$ cat config.mk
export PLATFORM = ihp-sg13g2
export DESIGN_NAME = pc_unit
export DESIGN_NICKNAME = d
export VERILOG_FILES = /design/src/rtl/pc_pkg.sv /design/src/rtl/pc_next_mux.sv /design/src/rtl/pc_unit.sv
export SDC_FILE = /design/constraint.sdc
export NUM_CORES = 1
export LEC_CHECK = 0
export BUFFER_PORTS_ARGS = -buffer_cell sg13g2_buf_1
export CAP_MARGIN = 20
export CORE_ASPECT_RATIO = 1.4
export CORE_MARGIN = 24
export CORE_UTILIZATION = 55
export CTS_BUF_LIST = sg13g2_buf_8
export DETAILED_ROUTE_END_ITERATION = 8
export GPL_TIMING_DRIVEN = 0
export PLACE_DENSITY = 0.83
export SLEW_MARGIN = 15
export SYNTH_ARGS = -nofsm -noshare
export SYNTH_HDL_FRONTEND = slang
export SYNTH_SLANG_ARGS = --single-unit
$ cat constraint.sdc
create_clock -name CLK -period 3.4 [get_ports CLK]
set_clock_uncertainty 0.2 [all_clocks]
set_input_delay 1.02 -clock CLK [delete_from_list [all_inputs] [get_ports CLK]]
set_output_delay 1.02 -clock CLK [all_outputs]
set_load 0.02 [all_outputs]
$ cat src/rtl/pc_pkg.sv
// Shared types and constants for the fetch-side program-counter stage.
// The TRAP state is only reachable when PC_MISALIGN_TRAP_EN is defined.
package pc_pkg;

  typedef enum logic [1:0] {
    ST_BOOT = 2'd0,
    ST_RUN  = 2'd1,
    ST_PEND = 2'd2,
    ST_TRAP = 2'd3
  } pc_state_t;

  typedef enum logic [1:0] {
    SEL_HOLD   = 2'd0,
    SEL_INC    = 2'd1,
    SEL_TARGET = 2'd2,
    SEL_PEND   = 2'd3
  } pc_sel_t;

  localparam logic [31:0] PC_INC                   = 32'd4;
  localparam logic [31:0] PC_RESET_VECTOR_DEFAULT  = 32'h0000_0000;

  function automatic logic is_misaligned(input logic [31:0] addr);
    return (addr[1:0] != 2'b00);
  endfunction

endpackage

$ cat src/rtl/pc_next_mux.sv
// Combinational next-PC selector driven by the pc_unit FSM select code.
// Without PC_MISALIGN_TRAP_EN, redirect targets are forced word-aligned.
module pc_next_mux
  import pc_pkg::*;
(
  input  logic [31:0] pc,
  input  logic [31:0] pc_plus4,
  input  logic [31:0] target,
  input  logic [31:0] pend_target,
  input  pc_sel_t     sel,
  output logic [31:0] next_pc
);

`ifdef PC_MISALIGN_TRAP_EN
  // Misaligned targets never reach this mux; they divert to TRAP instead.
  localparam logic [31:0] ALIGN_MASK = 32'hFFFF_FFFF;
`else
  localparam logic [31:0] ALIGN_MASK = 32'hFFFF_FFFC;
`endif

  // Select the value loaded into the PC register at the next edge.
  always_comb begin
    next_pc = pc;
    case (sel)
      SEL_HOLD:   next_pc = pc;
      SEL_INC:    next_pc = pc_plus4;
      SEL_TARGET: next_pc = target & ALIGN_MASK;
      SEL_PEND:   next_pc = pend_target & ALIGN_MASK;
      default:    next_pc = pc;
    endcase
  end

endmodule

$ cat src/rtl/pc_unit.sv
// Fetch-side PC register, redirect/flush control and imem request.
// Optional misaligned-target trap is enabled by defining PC_MISALIGN_TRAP_EN.
module pc_unit
  import pc_pkg::*;
#(
  parameter logic [31:0] RESET_VECTOR = PC_RESET_VECTOR_DEFAULT
)(
  input  logic        CLK,
  input  logic        RESET,
  input  logic        BRANCH_TAKEN,
  input  logic [31:0] BRANCH_TARGET,
  input  logic        STALL,
  input  logic        IMEM_BUSYWAIT,
  output logic        IMEM_READ,
  output logic [31:0] PC,
  output logic [31:0] PC_PLUS4,
  output logic        FLUSH,
  output logic        MISALIGN
);

  pc_state_t   state_r;
  pc_state_t   next_state_s;
  pc_sel_t     sel_s;
  logic [31:0] pc_r;
  logic [31:0] pend_r;
  logic [31:0] next_pc_s;
  logic        imem_read_r;
  logic        flush_s;
  logic        capture_s;

  assign PC        = pc_r;
  assign PC_PLUS4  = pc_r + PC_INC;
  assign IMEM_READ = imem_read_r;
  assign FLUSH     = flush_s;

  pc_next_mux u_next_mux (
    .pc          (pc_r),
    .pc_plus4    (PC_PLUS4),
    .target      (BRANCH_TARGET),
    .pend_target (pend_r),
    .sel         (sel_s),
    .next_pc     (next_pc_s)
  );

  // Next-state, PC select and flush decode; a taken branch outranks busywait-hold and stall.
  always_comb begin
    next_state_s = state_r;
    sel_s        = SEL_HOLD;
    flush_s      = 1'b0;
    capture_s    = 1'b0;
    case (state_r)
      ST_BOOT: begin
        next_state_s = ST_RUN;
      end
      ST_RUN: begin
        if (BRANCH_TAKEN && !IMEM_BUSYWAIT) begin
          flush_s = 1'b1;
`ifdef PC_MISALIGN_TRAP_EN
          if (is_misaligned(BRANCH_TARGET)) begin
            next_state_s = ST_TRAP;
            sel_s        = SEL_HOLD;
          end else begin
            sel_s = SEL_TARGET;
          end
`else
          sel_s = SEL_TARGET;
`endif
        end else if (BRANCH_TAKEN) begin
          // Redirect cannot issue while imem is busy; park it until busywait drops.
          capture_s    = 1'b1;
          next_state_s = ST_PEND;
        end else if (IMEM_BUSYWAIT || STALL) begin
          sel_s = SEL_HOLD;
        end else begin
          sel_s = SEL_INC;
        end
      end
      ST_PEND: begin
        if (!IMEM_BUSYWAIT) begin
          flush_s      = 1'b1;
          next_state_s = ST_RUN;
`ifdef PC_MISALIGN_TRAP_EN
          if (is_misaligned(pend_r)) begin
            next_state_s = ST_TRAP;
            sel_s        = SEL_HOLD;
          end else begin
            sel_s = SEL_PEND;
          end
`else
          sel_s = SEL_PEND;
`endif
        end else begin
          sel_s = SEL_HOLD;
        end
      end
`ifdef PC_MISALIGN_TRAP_EN
      ST_TRAP: begin
        next_state_s = ST_TRAP;
      end
`endif
      default: begin
        next_state_s = ST_BOOT;
      end
    endcase
  end

  // State, PC, pending target and registered fetch request.
  always_ff @(posedge CLK or posedge RESET) begin
    if (RESET) begin
      state_r     <= ST_BOOT;
      pc_r        <= RESET_VECTOR;
      pend_r      <= 32'h0000_0000;
      imem_read_r <= 1'b0;
    end else begin
      state_r     <= next_state_s;
      pc_r        <= next_pc_s;
      imem_read_r <= (next_state_s == ST_RUN) || (next_state_s == ST_PEND);
      if (capture_s) begin
        pend_r <= BRANCH_TARGET;
      end
    end
  end

`ifdef PC_MISALIGN_TRAP_EN
  logic misalign_r;

  // Sticky trap flag; only reset clears it.
  always_ff @(posedge CLK or posedge RESET) begin
    if (RESET) begin
      misalign_r <= 1'b0;
    end else if (next_state_s == ST_TRAP) begin
      misalign_r <= 1'b1;
    end
  end

  assign MISALIGN = misalign_r;
`else
  assign MISALIGN = 1'b0;
`endif

endmodule
# Word level (Yosys, flattened, before mapping)
# Cells that the tools add are included.
op_classes:
  addsub: 1
  muxes: 16
  n_reduce_logical: 6
  eq_ne: 7
ops:
  columns: ["operator", "n"]
  rows:
  - ["$pmux W32 S3", 1]
  - ["$add A32 B3 Y32 const B", 1]
  - ["$mux W2", 5]
  - ["$eq A2 B2 Y1 const B", 4]
  - ["$mux W1", 7]
  - ["$eq A2 B1 Y1 const B", 3]
  - ["$pmux W2 S3", 1]
  - ["$logic_not A2 Y1", 2]
  - ["$pmux W2 S2", 1]
  - ["$logic_or A1 B1 Y1", 2]
  - ["$pmux W1 S2", 1]
  - ["$logic_and A1 B1 Y1", 1]
  - ["$logic_not A1 Y1", 1]
word_totals:
  out_inout_bits: 67
  reg_bits: 67
  wordCells: 34
  input_bits: 37

# Depth between registers and ports, before layout
# Gate-level depths: netlist of the first run.
logic_depth:
  depth_word: 7
  depth_mapped: 9
  depth_no_buf: 5

# By module
# A second synthesis of the first run with hierarchy kept.
unflattened:
  cells_unflattened: 238
  hier_area_um2: 6346.7
modules_own_cells:
  columns: ["module", "seq_area_each_um2", "cells_each", "area_per_inst_um2", "n_inst"]
  rows:
  - ["pc_unit", 3282.2, 194, 4915.2, 1]
  - ["pc_next_mux", 0.0, 44, 1431.6, 1]

# Worst setup path before layout of the first run
# Ideal clock, no wire load.
synth_path:
  kind: "input to output"
  from: "in BRANCH_TAKEN"
  to: "out FLUSH"
  arrival_ps: 1559
  stages: 4
  slack_ps: 621
  required_ps: 2180
  n_path_buf: 2
  cell_sequence: "buf_2 -> nand3b_1 -> buf_1 -> a21oi_1"
synth_between:
  elab_chain_cells: 3
synth_lines:
  columns: ["element", "line", "text"]
  rows:
  - ["start, declared", "pc_unit.sv:10", "input logic BRANCH_TAKEN,"]
  - ["$logic_and A1 B1 Y1", "pc_unit.sv:56", "if (BRANCH_TAKEN && !IMEM_BUSYWAIT) begin"]
  - ["$mux W1", "pc_unit.sv:56", null]
  - ["$pmux W1 S2", "pc_unit.sv:51", "case (state_r)"]
  - ["end, declared", "pc_unit.sv:17", "output logic FLUSH,"]
# No other way between the ends.

# Worst setup path after layout of the first run
layout_path:
  from: "reg pc_r[3], in the netlist PC[3]"
  to: "out PC_PLUS4[26]"
layout_between:
  elab_chain_cells: 1
layout_lines:
  columns: ["element", "line", "text"]
  rows:
  - ["start, declared", "pc_unit.sv:24", "logic [31:0] pc_r;"]
  - ["start signal, assigned", "pc_unit.sv:116", "pc_r <= next_pc_s;"]
  - ["$add A32 B3 Y32", "pc_unit.sv:32", "assign PC_PLUS4 = pc_r + PC_INC;"]
  - ["end, declared", "pc_unit.sv:16", "output logic [31:0] PC_PLUS4,"]
# No other way between the ends.

==> flow_summary.yaml, run 1 <==
power_and_ir_drop:
  power_leakage_uw: 0.3073
  ir_drop_uv: 2678
  cellPowerDensity_nw_per_um2: 350.4
die:
  io_pins: 104
  dieArea_um2: 26680
  num_tap_cells: 0
  die_w_um: 145.1
  row_count: 35
  die_h_um: 183.9
  core-area_um2: 12830
  initial_core_util_pct: 56.58
logic_synthesis:
  synthTopCellsByCount: "dfrbpq_1 (63), inv_1 (43), buf_1 (37), nand2_1 (37), nor2_1 (35)"
  syn_inst: 484
  syn_area_um2: 7258
  synth_top_area_share_pct: 42.53
  ys_seq_area_share_pct: 42.53
  synth_comb_area_leader: "simple AND/OR/NAND/NOR gates"
  ys_ff_latch: 63
  yosys_warnings: 1
  yosysMostFrequentCell: "dfrbpq_1"
  synthDistinctLibCells: 32
  yosys.area_share.simple_pct: 19.25
  synthTopCellsByArea: "dfrbpq_1 (43%), a221oi_1 (5.8%), xnor2_1 (5.6%)"
  synth_area_leader_cell: "dfrbpq_1"
  synth_area_per_cell_um2: 15.00
  synthMuxAreaShare_pct: 4.501
  synth_compound_area_share_pct: 18.54
  synthFlopType: "dfrbpq_1"
  synth-xor-area-share_pct: 5.801
detailed_routing:
  drt-vias-per-instance: 6.794
  wl_per_cell_um: 31.29
  wl_metal2_um: 10190
  wl_metal3_um: 7868
  wl_metal4_um: 1807
  drc: 0
  drt-initial-drc-count: 407
  ant_nets: 0
  drt_first_pass_iters: 4
  vias: 4314
  routed_wirelength_um: 19870
timing:
  setup_slack_ns: 0.1664
  fin_tns_setup_ns: 0
  hold_ws_ns: 0.1062
  min_period_ns: 3.234
  worst_pin_slew_ns: 0.4262
  hold_viol: 0
  fmax_mhz: 309.3
  maxSlewViolCount: 0
  grt_setup_unrepaired: "false"
  setup_viol_count_final: 0
  fin_crit_sh_pct: 95.11
  maxSlewHeadroom_pct: 83.00
  drv_fanout: 1
grt:
  grt_pass1_wl_um: 29420
  grt_start_max_net_pins: 17
  grt_overflow: 0
  grt_usage_pct: 10.05
  grt_pass1_vias: 4035
  grt_antenna_before_repair: 0
clock_network:
  cts_resized: 0
  root_buffer: "buf_8"
  clk_latency_ns: 0.23
  tritoncts: "done"
  clock_path_buffers: 2
  holdBufCountCts: 0
  postCtsSetupBuffers: 0
  clk_pin_slew_worst_paths_ns: 0.03
  numCtsBuffers: 17
  cts.sinks: 63
  h-tree-depth: 4
worst_setup_path:
  endpoint_kind: "output pin"
  r2r_end: "PC[17]"
  crit_fanout: 8
  path_class: "reg2out"
  cpMaxStageDelayCell: "nor4_2"
  crit_chain: "buf_8 > nand4_1 > buf_2 > nor4_2 > buf_2 > buf_1 > nand4_1 > xnor2_1 > buf_1"
  critPathMaxStageDelay_ns: 0.28
  crit-reg2reg-launch: "state_r[0]"
  cp.depth: 9
  r2r_cells: 10
  critical_path_buf_inv_count: 5
  crit_family: "buffers and inverters"
  critPathRequiredTime_ns: 2.18
  worst_setup_path_start_kind: "flop"
  crit_arrival_ns: 2.01
  r2r_slack_ns: 1.31
placement:
  place.gp.congestion: 0.5289
  pre_cts_ws_ns: 0.3481
  portBuffers: 94
  hpwl_um: 15960
  dpl.cell_count: 617
finish:
  fillers: 663
  syn_to_final_growth_pct: 18.90
  drive_above_1_share_pct: 5.512
  fin_util_pct: 67.27
  fin_cells: 635
  fin_nets: 673
  diodes: 0
run_status:
  run_status: "finished, violations left"
  violations: "max-fanout violations"
run:
  drv_cap: 0
worst_hold_path:
  min_path_cells: 2
  hold_path_end: "pend_r[12]"
  min_from: "pend_r[12]"
  hold_path.class: "reg2reg"
[cells in the final DEF (no fill, tap or decap), types with 24 or more instances in the layout]
cell type,instances
nor2_1,35
o21ai_1,31
nand2_1,37
a22oi_1,31
xnor2_1,28
a21oi_1,24
buf_1,166
inv_1,44
dfrbpq_1,63
a221oi_1,29
[layer usage]
layer | track usage [%] | share of wire (%) | vias to the layer above
Metal2 | 27.17 | 51 | 2013
Metal4 | 1.225 | 9.1 | 2
Metal5 | 0 | 0.020 | -
Metal1 | - | - | 2038
Metal3 | 13.66 | 40 | 261
[kinds of logic (layout without fill, tap and decap cells)]
group	count (synthesis)	count (layout)
AO/OA/AOI/OAI	122	122
flip-flops	63	63
AND/OR/NAND/NOR	156	156
XOR/XNOR	29	29
buffers and inverters	95	242
other	1	5
multiplexers	18	18
[metrics by stage]
stage | total power (uW) | area (um2)
2_1_floorplan | 2090 | 7287
3_3_place_gp | 2401 | 7969
3_5_place_dp | 2449 | 8223
4_1_cts | 3028 | 8629
5_1_grt | 3165 | 8629
6_report | 3023 | 8629
[report_power, final]
part | total [uW] | internal [uW] | switching [uW]
Sequential | 1470 | 1340 | 132
Clock | 580 | 364 | 216
Combinational | 973 | 366 | 606
[tightest hold or removal path, stage by stage (launching register included)]
cell and delay (ns):
dfrbpq_1 0.16, inv_1 0.05, o21ai_1 0.06
[area by class of cell]
type / instances / area, um2 / share of cell area [%]
clock inverters: 1 / 5.443 / 0.06308
plain buffers: 52 / 439.1 / 5.088
inverters: 43 / 234.1 / 2.712
clock buffers: 17 / 401.0 / 4.647
repair buffers: 129 / 936.2 / 10.85
tie cells: 5 / 36.29 / 0.4205
multi-input cells: 325 / 3491 / 40.45
flip-flops and latches: 63 / 3086 / 35.77
[sequential cells by signal, indices dropped and copies added (netlist names)]
signal     flops
state_r        2
PC            30
pend_r        30
IMEM_READ      1
[how the worst max path moves through the flow]
| stage | slack [ns] | endpoint | from |
|---|---|---|---|
| 6_report | 0.17 | PC_PLUS4[26] | PC[3] |
| 5_1_grt | 0.03 | PC_PLUS4[26] | PC[2] |
| 4_1_cts | 0.15 | PC_PLUS4[26] | PC[3] |
| 3_5_place_dp | 0.35 | PC[17] | BRANCH_TAKEN |
| 3_3_place_gp | 0.37 | PC[21] | RESET |
| 2_1_floorplan | 0.62 | FLUSH | BRANCH_TAKEN |
No activity file was read; power rests on OpenSTA's default activity.
==> inputs of run 2 (changes only) <==
Settings changed: BUFFER_PORTS_ARGS -buffer_cell sg13g2_buf_1 to default, DONT_BUFFER_PORTS from default to 1, PLACE_DENSITY 0.83 to 0.74, SETUP_SLACK_MARGIN from default to 0.3.
==> flow_summary.yaml, run 2 (synthesized netlist as in run 1, its figures left out) <==
worst_setup_path:
  endpoint_kind: "output pin"
  crit_arrival_ns: 1.79
  worst_setup_path_start_kind: "flop"
  critPathRequiredTime_ns: 2.18
  cpMaxStageDelayCell: "xnor2_1"
  crit_chain: "buf_8 > nand4_1 > buf_4 > nor4_2 > buf_2 > buf_2 > buf_2 > nand4_1 > xnor2_1"
  path_class: "reg2out"
  critPathMostFrequentCell: "buf_2"
  critical_path_buf_inv_count: 5
  critPathMaxStageDelay_ns: 0.26
  crit_fanout: 8
  crit_family: "buffers and inverters"
power_and_ir_drop:
  power_leakage_uw: 0.3411
  ir_drop_uv: 3119
  cellPowerDensity_nw_per_um2: 356.8
timing:
  fin_tns_setup_ns: 0
  drv_fanout: 1
  min_period_ns: 3.012
  setup_viol_count_final: 0
  hold_viol: 0
  maxSlewHeadroom_pct: 86.42
  fin_crit_sh_pct: 88.59
  fmax_mhz: 332.0
  maxSlewViolCount: 0
  setup_slack_ns: 0.3881
  grt_setup_unrepaired: "true"
  worst_pin_slew_ns: 0.3405
  hold_ws_ns: 0.1018
grt:
  grt_antenna_before_repair: 0
  grt_pass1_vias: 3731
  grt_pass1_wl_um: 27720
  grt_usage_pct: 9.629
  grt_start_max_net_pins: 17
  grt_overflow: 0
finish:
  drive_above_1_share_pct: 8.197
  mostFrequentLayoutCells: "buf_1 (75), dfrbpq_1 (59), inv_1 (44)"
  fin_nets: 587
  fin_util_pct: 62.70
  final_common_cell: "buf_1"
  syn_to_final_growth_pct: 10.83
  diodes: 0
placement:
  hpwl_um: 15040
  portBuffers: 0
  place.gp.congestion: 0.5327
  pre_cts_ws_ns: 0.3710
clock_network:
  root_buffer: "buf_8"
  tritoncts: "done"
  clk_pin_slew_worst_paths_ns: 0.03
  clock_path_buffers: 2
  h-tree-depth: 4
  cts.sinks: 63
  numCtsBuffers: 17
  clk_latency_ns: 0.23
die:
  die_w_um: 145.1
  initial_core_util_pct: 56.58
  core-area_um2: 12830
  num_tap_cells: 0
  row_count: 35
  dieArea_um2: 26680
  die_h_um: 183.9
  io_pins: 104
detailed_routing:
  wl_per_cell_um: 34.23
  drt_first_pass_iters: 7
  drt-initial-drc-count: 389
  drt-vias-per-instance: 7.206
  vias: 3956
  routed_wirelength_um: 18790
  drc: 0
  ant_nets: 0
run_status:
  violations: "max-fanout violations"
  run_status: "finished, violations left"
worst_hold_path:
  hold_path.class: "reg2reg"
run:
  drv_cap: 0
[run 2: cell types whose count changed in the layout (fill, tap and decap cells not counted), sizes merged]
cell / delta
buf: -86
[run 2: worst reg2reg max path, delay by kind of cell, from the launching register on]
kind,cells,stage delay (ns)
compound gates,1,0.09
flops,1,0.17
simple gates,4,0.60
buf+inv,5,0.82
[run 2: worst paths after layout]
kind,end,start,depth (start not counted),slack [ns]
worst max-delay path,PC_PLUS4[21],PC[3],9,0.39
worst min-delay path,pend_r[4],pend_r[4],2,0.10
worst max register to register,PC[17],state_r[0],10,1.39
worst min register to register,pend_r[4],pend_r[4],2,0.10
max in group asynchronous,PC[5],RESET,4,1.53
min in group asynchronous,pend_r[9],RESET,2,0.88
[run 2: metrics by stage]
stage	instance area, um2	power, uW	std cells
2_1_floorplan	7287	2090	488
3_3_place_gp	7287	2268	488
3_5_place_dp	7533	2308	522
4_1_cts	7958	2881	542
5_1_grt	8043	3003	549
6_report	8043	2870	549
[run 2: timing repair]
item	in CTS	in global routing
setup buffers	2	7
resized for setup	0	8
hold buffers	0	0
endpoints found under the setup margin	8	13
pin swaps	4	7
[run 2: report_power, final]
part	switching, uW	total, uW	internal (uW)
clock network	204	568	363
logic	444	720	275
registers	239	1580	1340
[run 2: final cells by class]
type / count / area (um2)
Clock inverter: 1 / 5.443
Inverter: 43 / 234.1
Fill cell: 667 / 4785
Tie cell: 5 / 36.29
Timing Repair Buffer: 43 / 326.6
Sequential cell: 63 / 3094
Multi-Input combinational cell: 325 / 3502
Clock buffer: 17 / 401.0
Buffer: 52 / 444.5
[run 2: layer usage]
layer,up-vias,GRT usage (%),wire length (um)
Metal1,1884,-,-
Metal2,1865,25.33,9342
Metal3,205,13.91,7843
Metal4,2,0.8109,1597
Metal5,-,0,10
==> inputs of run 3 (changes only) <==
Settings changed: RECOVER_POWER from default to 25.
==> flow_summary.yaml, run 3 (synthesized netlist as in run 1, its figures left out) <==
run_status:
  run_status: "finished, violations left"
  violations: "max-fanout violations"
grt:
  grt_pass1_wl_um: 27720
  grt_usage_pct: 9.629
  grt_antenna_before_repair: 0
  grt_start_max_net_pins: 17
  grt_overflow: 0
  grt_pass1_vias: 3731
finish:
  drive_above_1_share_pct: 7.286
  final_common_cell: "buf_1"
  fin_cells: 549
  fin_nets: 587
  diodes: 0
  syn_to_final_growth_pct: 10.70
  fillers: 672
  mostFrequentLayoutCells: "buf_1 (76), dfrbpq_1 (63), inv_1 (44)"
placement:
  dpl.cell_count: 522
  portBuffers: 0
  place.gp.congestion: 0.5327
  hpwl_um: 15040
clock_network:
  root_buffer: "buf_8"
  cts.sinks: 63
  holdBufCountCts: 0
  clk_pin_slew_worst_paths_ns: 0.03
  numCtsBuffers: 17
  tritoncts: "done"
  clock_path_buffers: 2
  clk_latency_ns: 0.23
  h-tree-depth: 4
worst_setup_path:
  worst_setup_path_start_kind: "flop"
  path_class: "reg2out"
  critPathRequiredTime_ns: 2.18
  endpoint_kind: "output pin"
  crit_fanout: 8
  crit_arrival_ns: 1.85
die:
  row_count: 35
  die_h_um: 183.9
  initial_core_util_pct: 56.58
  num_tap_cells: 0
  dieArea_um2: 26680
  die_w_um: 145.1
  core-area_um2: 12830
  io_pins: 104
detailed_routing:
  drt-vias-per-instance: 7.208
  vias: 3957
  wl_metal3_um: 7836
  drc: 0
  ant_nets: 0
  wl_metal2_um: 9471
  maxUsedRoutingLayer: "Metal5"
  drt-initial-drc-count: 401
  wl_per_cell_um: 34.28
  drt_first_pass_iters: 7
  wl_metal4_um: 1503
  routed_wirelength_um: 18820
timing:
  maxSlewHeadroom_pct: 86.42
  min_period_ns: 3.069
  fin_crit_sh_pct: 90.25
  maxSlewViolCount: 0
  hold_viol: 0
  grt_setup_unrepaired: "true"
  fin_tns_setup_ns: 0
  fmax_mhz: 325.9
  setup_viol_count_final: 0
  worst_pin_slew_ns: 0.3404
  drv_fanout: 1
  hold_ws_ns: 0.1019
run:
  drv_cap: 0
worst_hold_path:
  hold_path.class: "reg2reg"
power_and_ir_drop:
  ir_drop_uv: 3118
  power_leakage_uw: 0.3408
  cellPowerDensity_nw_per_um2: 357.1
-- run 3: changes by cell type in the layout (fill, tap and decap cells not counted) --
| cell | change |
|---|---|
| buf_1 | +1 |
| buf_2 | -1 |
| dfrbpq_1 | +4 |
| dfrbpq_2 | -4 |
-- run 3: report_power, final --
part           switching [uW]  internal, uW
combinational             446           275
sequential                239          1340
clock                     206           363
-- run 3: worst paths after layout --
kind	start	end	slack (ns)	depth (start not counted)
min reg2reg	pend_r[4]	pend_r[4]	0.10	2
min in group asynchronous	RESET	pend_r[9]	0.87	2
max reg2reg	state_r[0]	PC[17]	1.39	10
min	pend_r[4]	pend_r[4]	0.10	2
max in group asynchronous	RESET	PC[5]	1.54	4
max	PC[3]	PC_PLUS4[21]	0.33	9
-- run 3: worst max-delay path, cell delays in order (launching register included) --
cell and delay [ns]:
dfrbpq_1 0.25, buf_8 0.12, nand4_1 0.12, buf_4 0.12
nor4_2 0.19, buf_2 0.14, buf_2 0.09, buf_2 0.12
nand4_1 0.21, xnor2_1 0.26
-- run 3: what timing repair did --
| item | in CTS | in global routing |
|---|---|---|
| setup buffers | 2 | 7 |
| setup endpoints to repair | 8 | 13 |
| gates resized for setup | 0 | 8 |
| pin swaps | 4 | 7 |
-- run 3: area by class of cell --
type                    count  area [um2]  share of cell area (%)
clock inverters             1       5.443                 0.06775
flip-flops and latches     63        3086                   38.41
repair buffers             43       326.6                   4.065
plain buffers              52       442.7                   5.510
tie cells                   5       36.29                  0.4517
inverters                  43       234.1                   2.913
multi-input cells         325        3502                   43.59
clock buffers              17       401.0                   4.991
-- run 3: metal layers --
layer	GRT usage (%)	vias to the layer above
Metal4	0.8109	2
Metal2	25.33	1874
Metal1	-	1882
Metal5	0	-
Metal3	13.91	199
-- run 3: through the flow --
stage	power [uW]	util, %	worst slack, ns	cell area, um2
global route	2998	62.63	0.2181	8034
floorplan	2090	-	0.6214	7287
global placement	2268	56.80	0.4563	7287
CTS	2881	62.04	0.3139	7958
finish	2869	62.63	0.3314	8034
detailed placement	2308	58.73	0.3710	7533
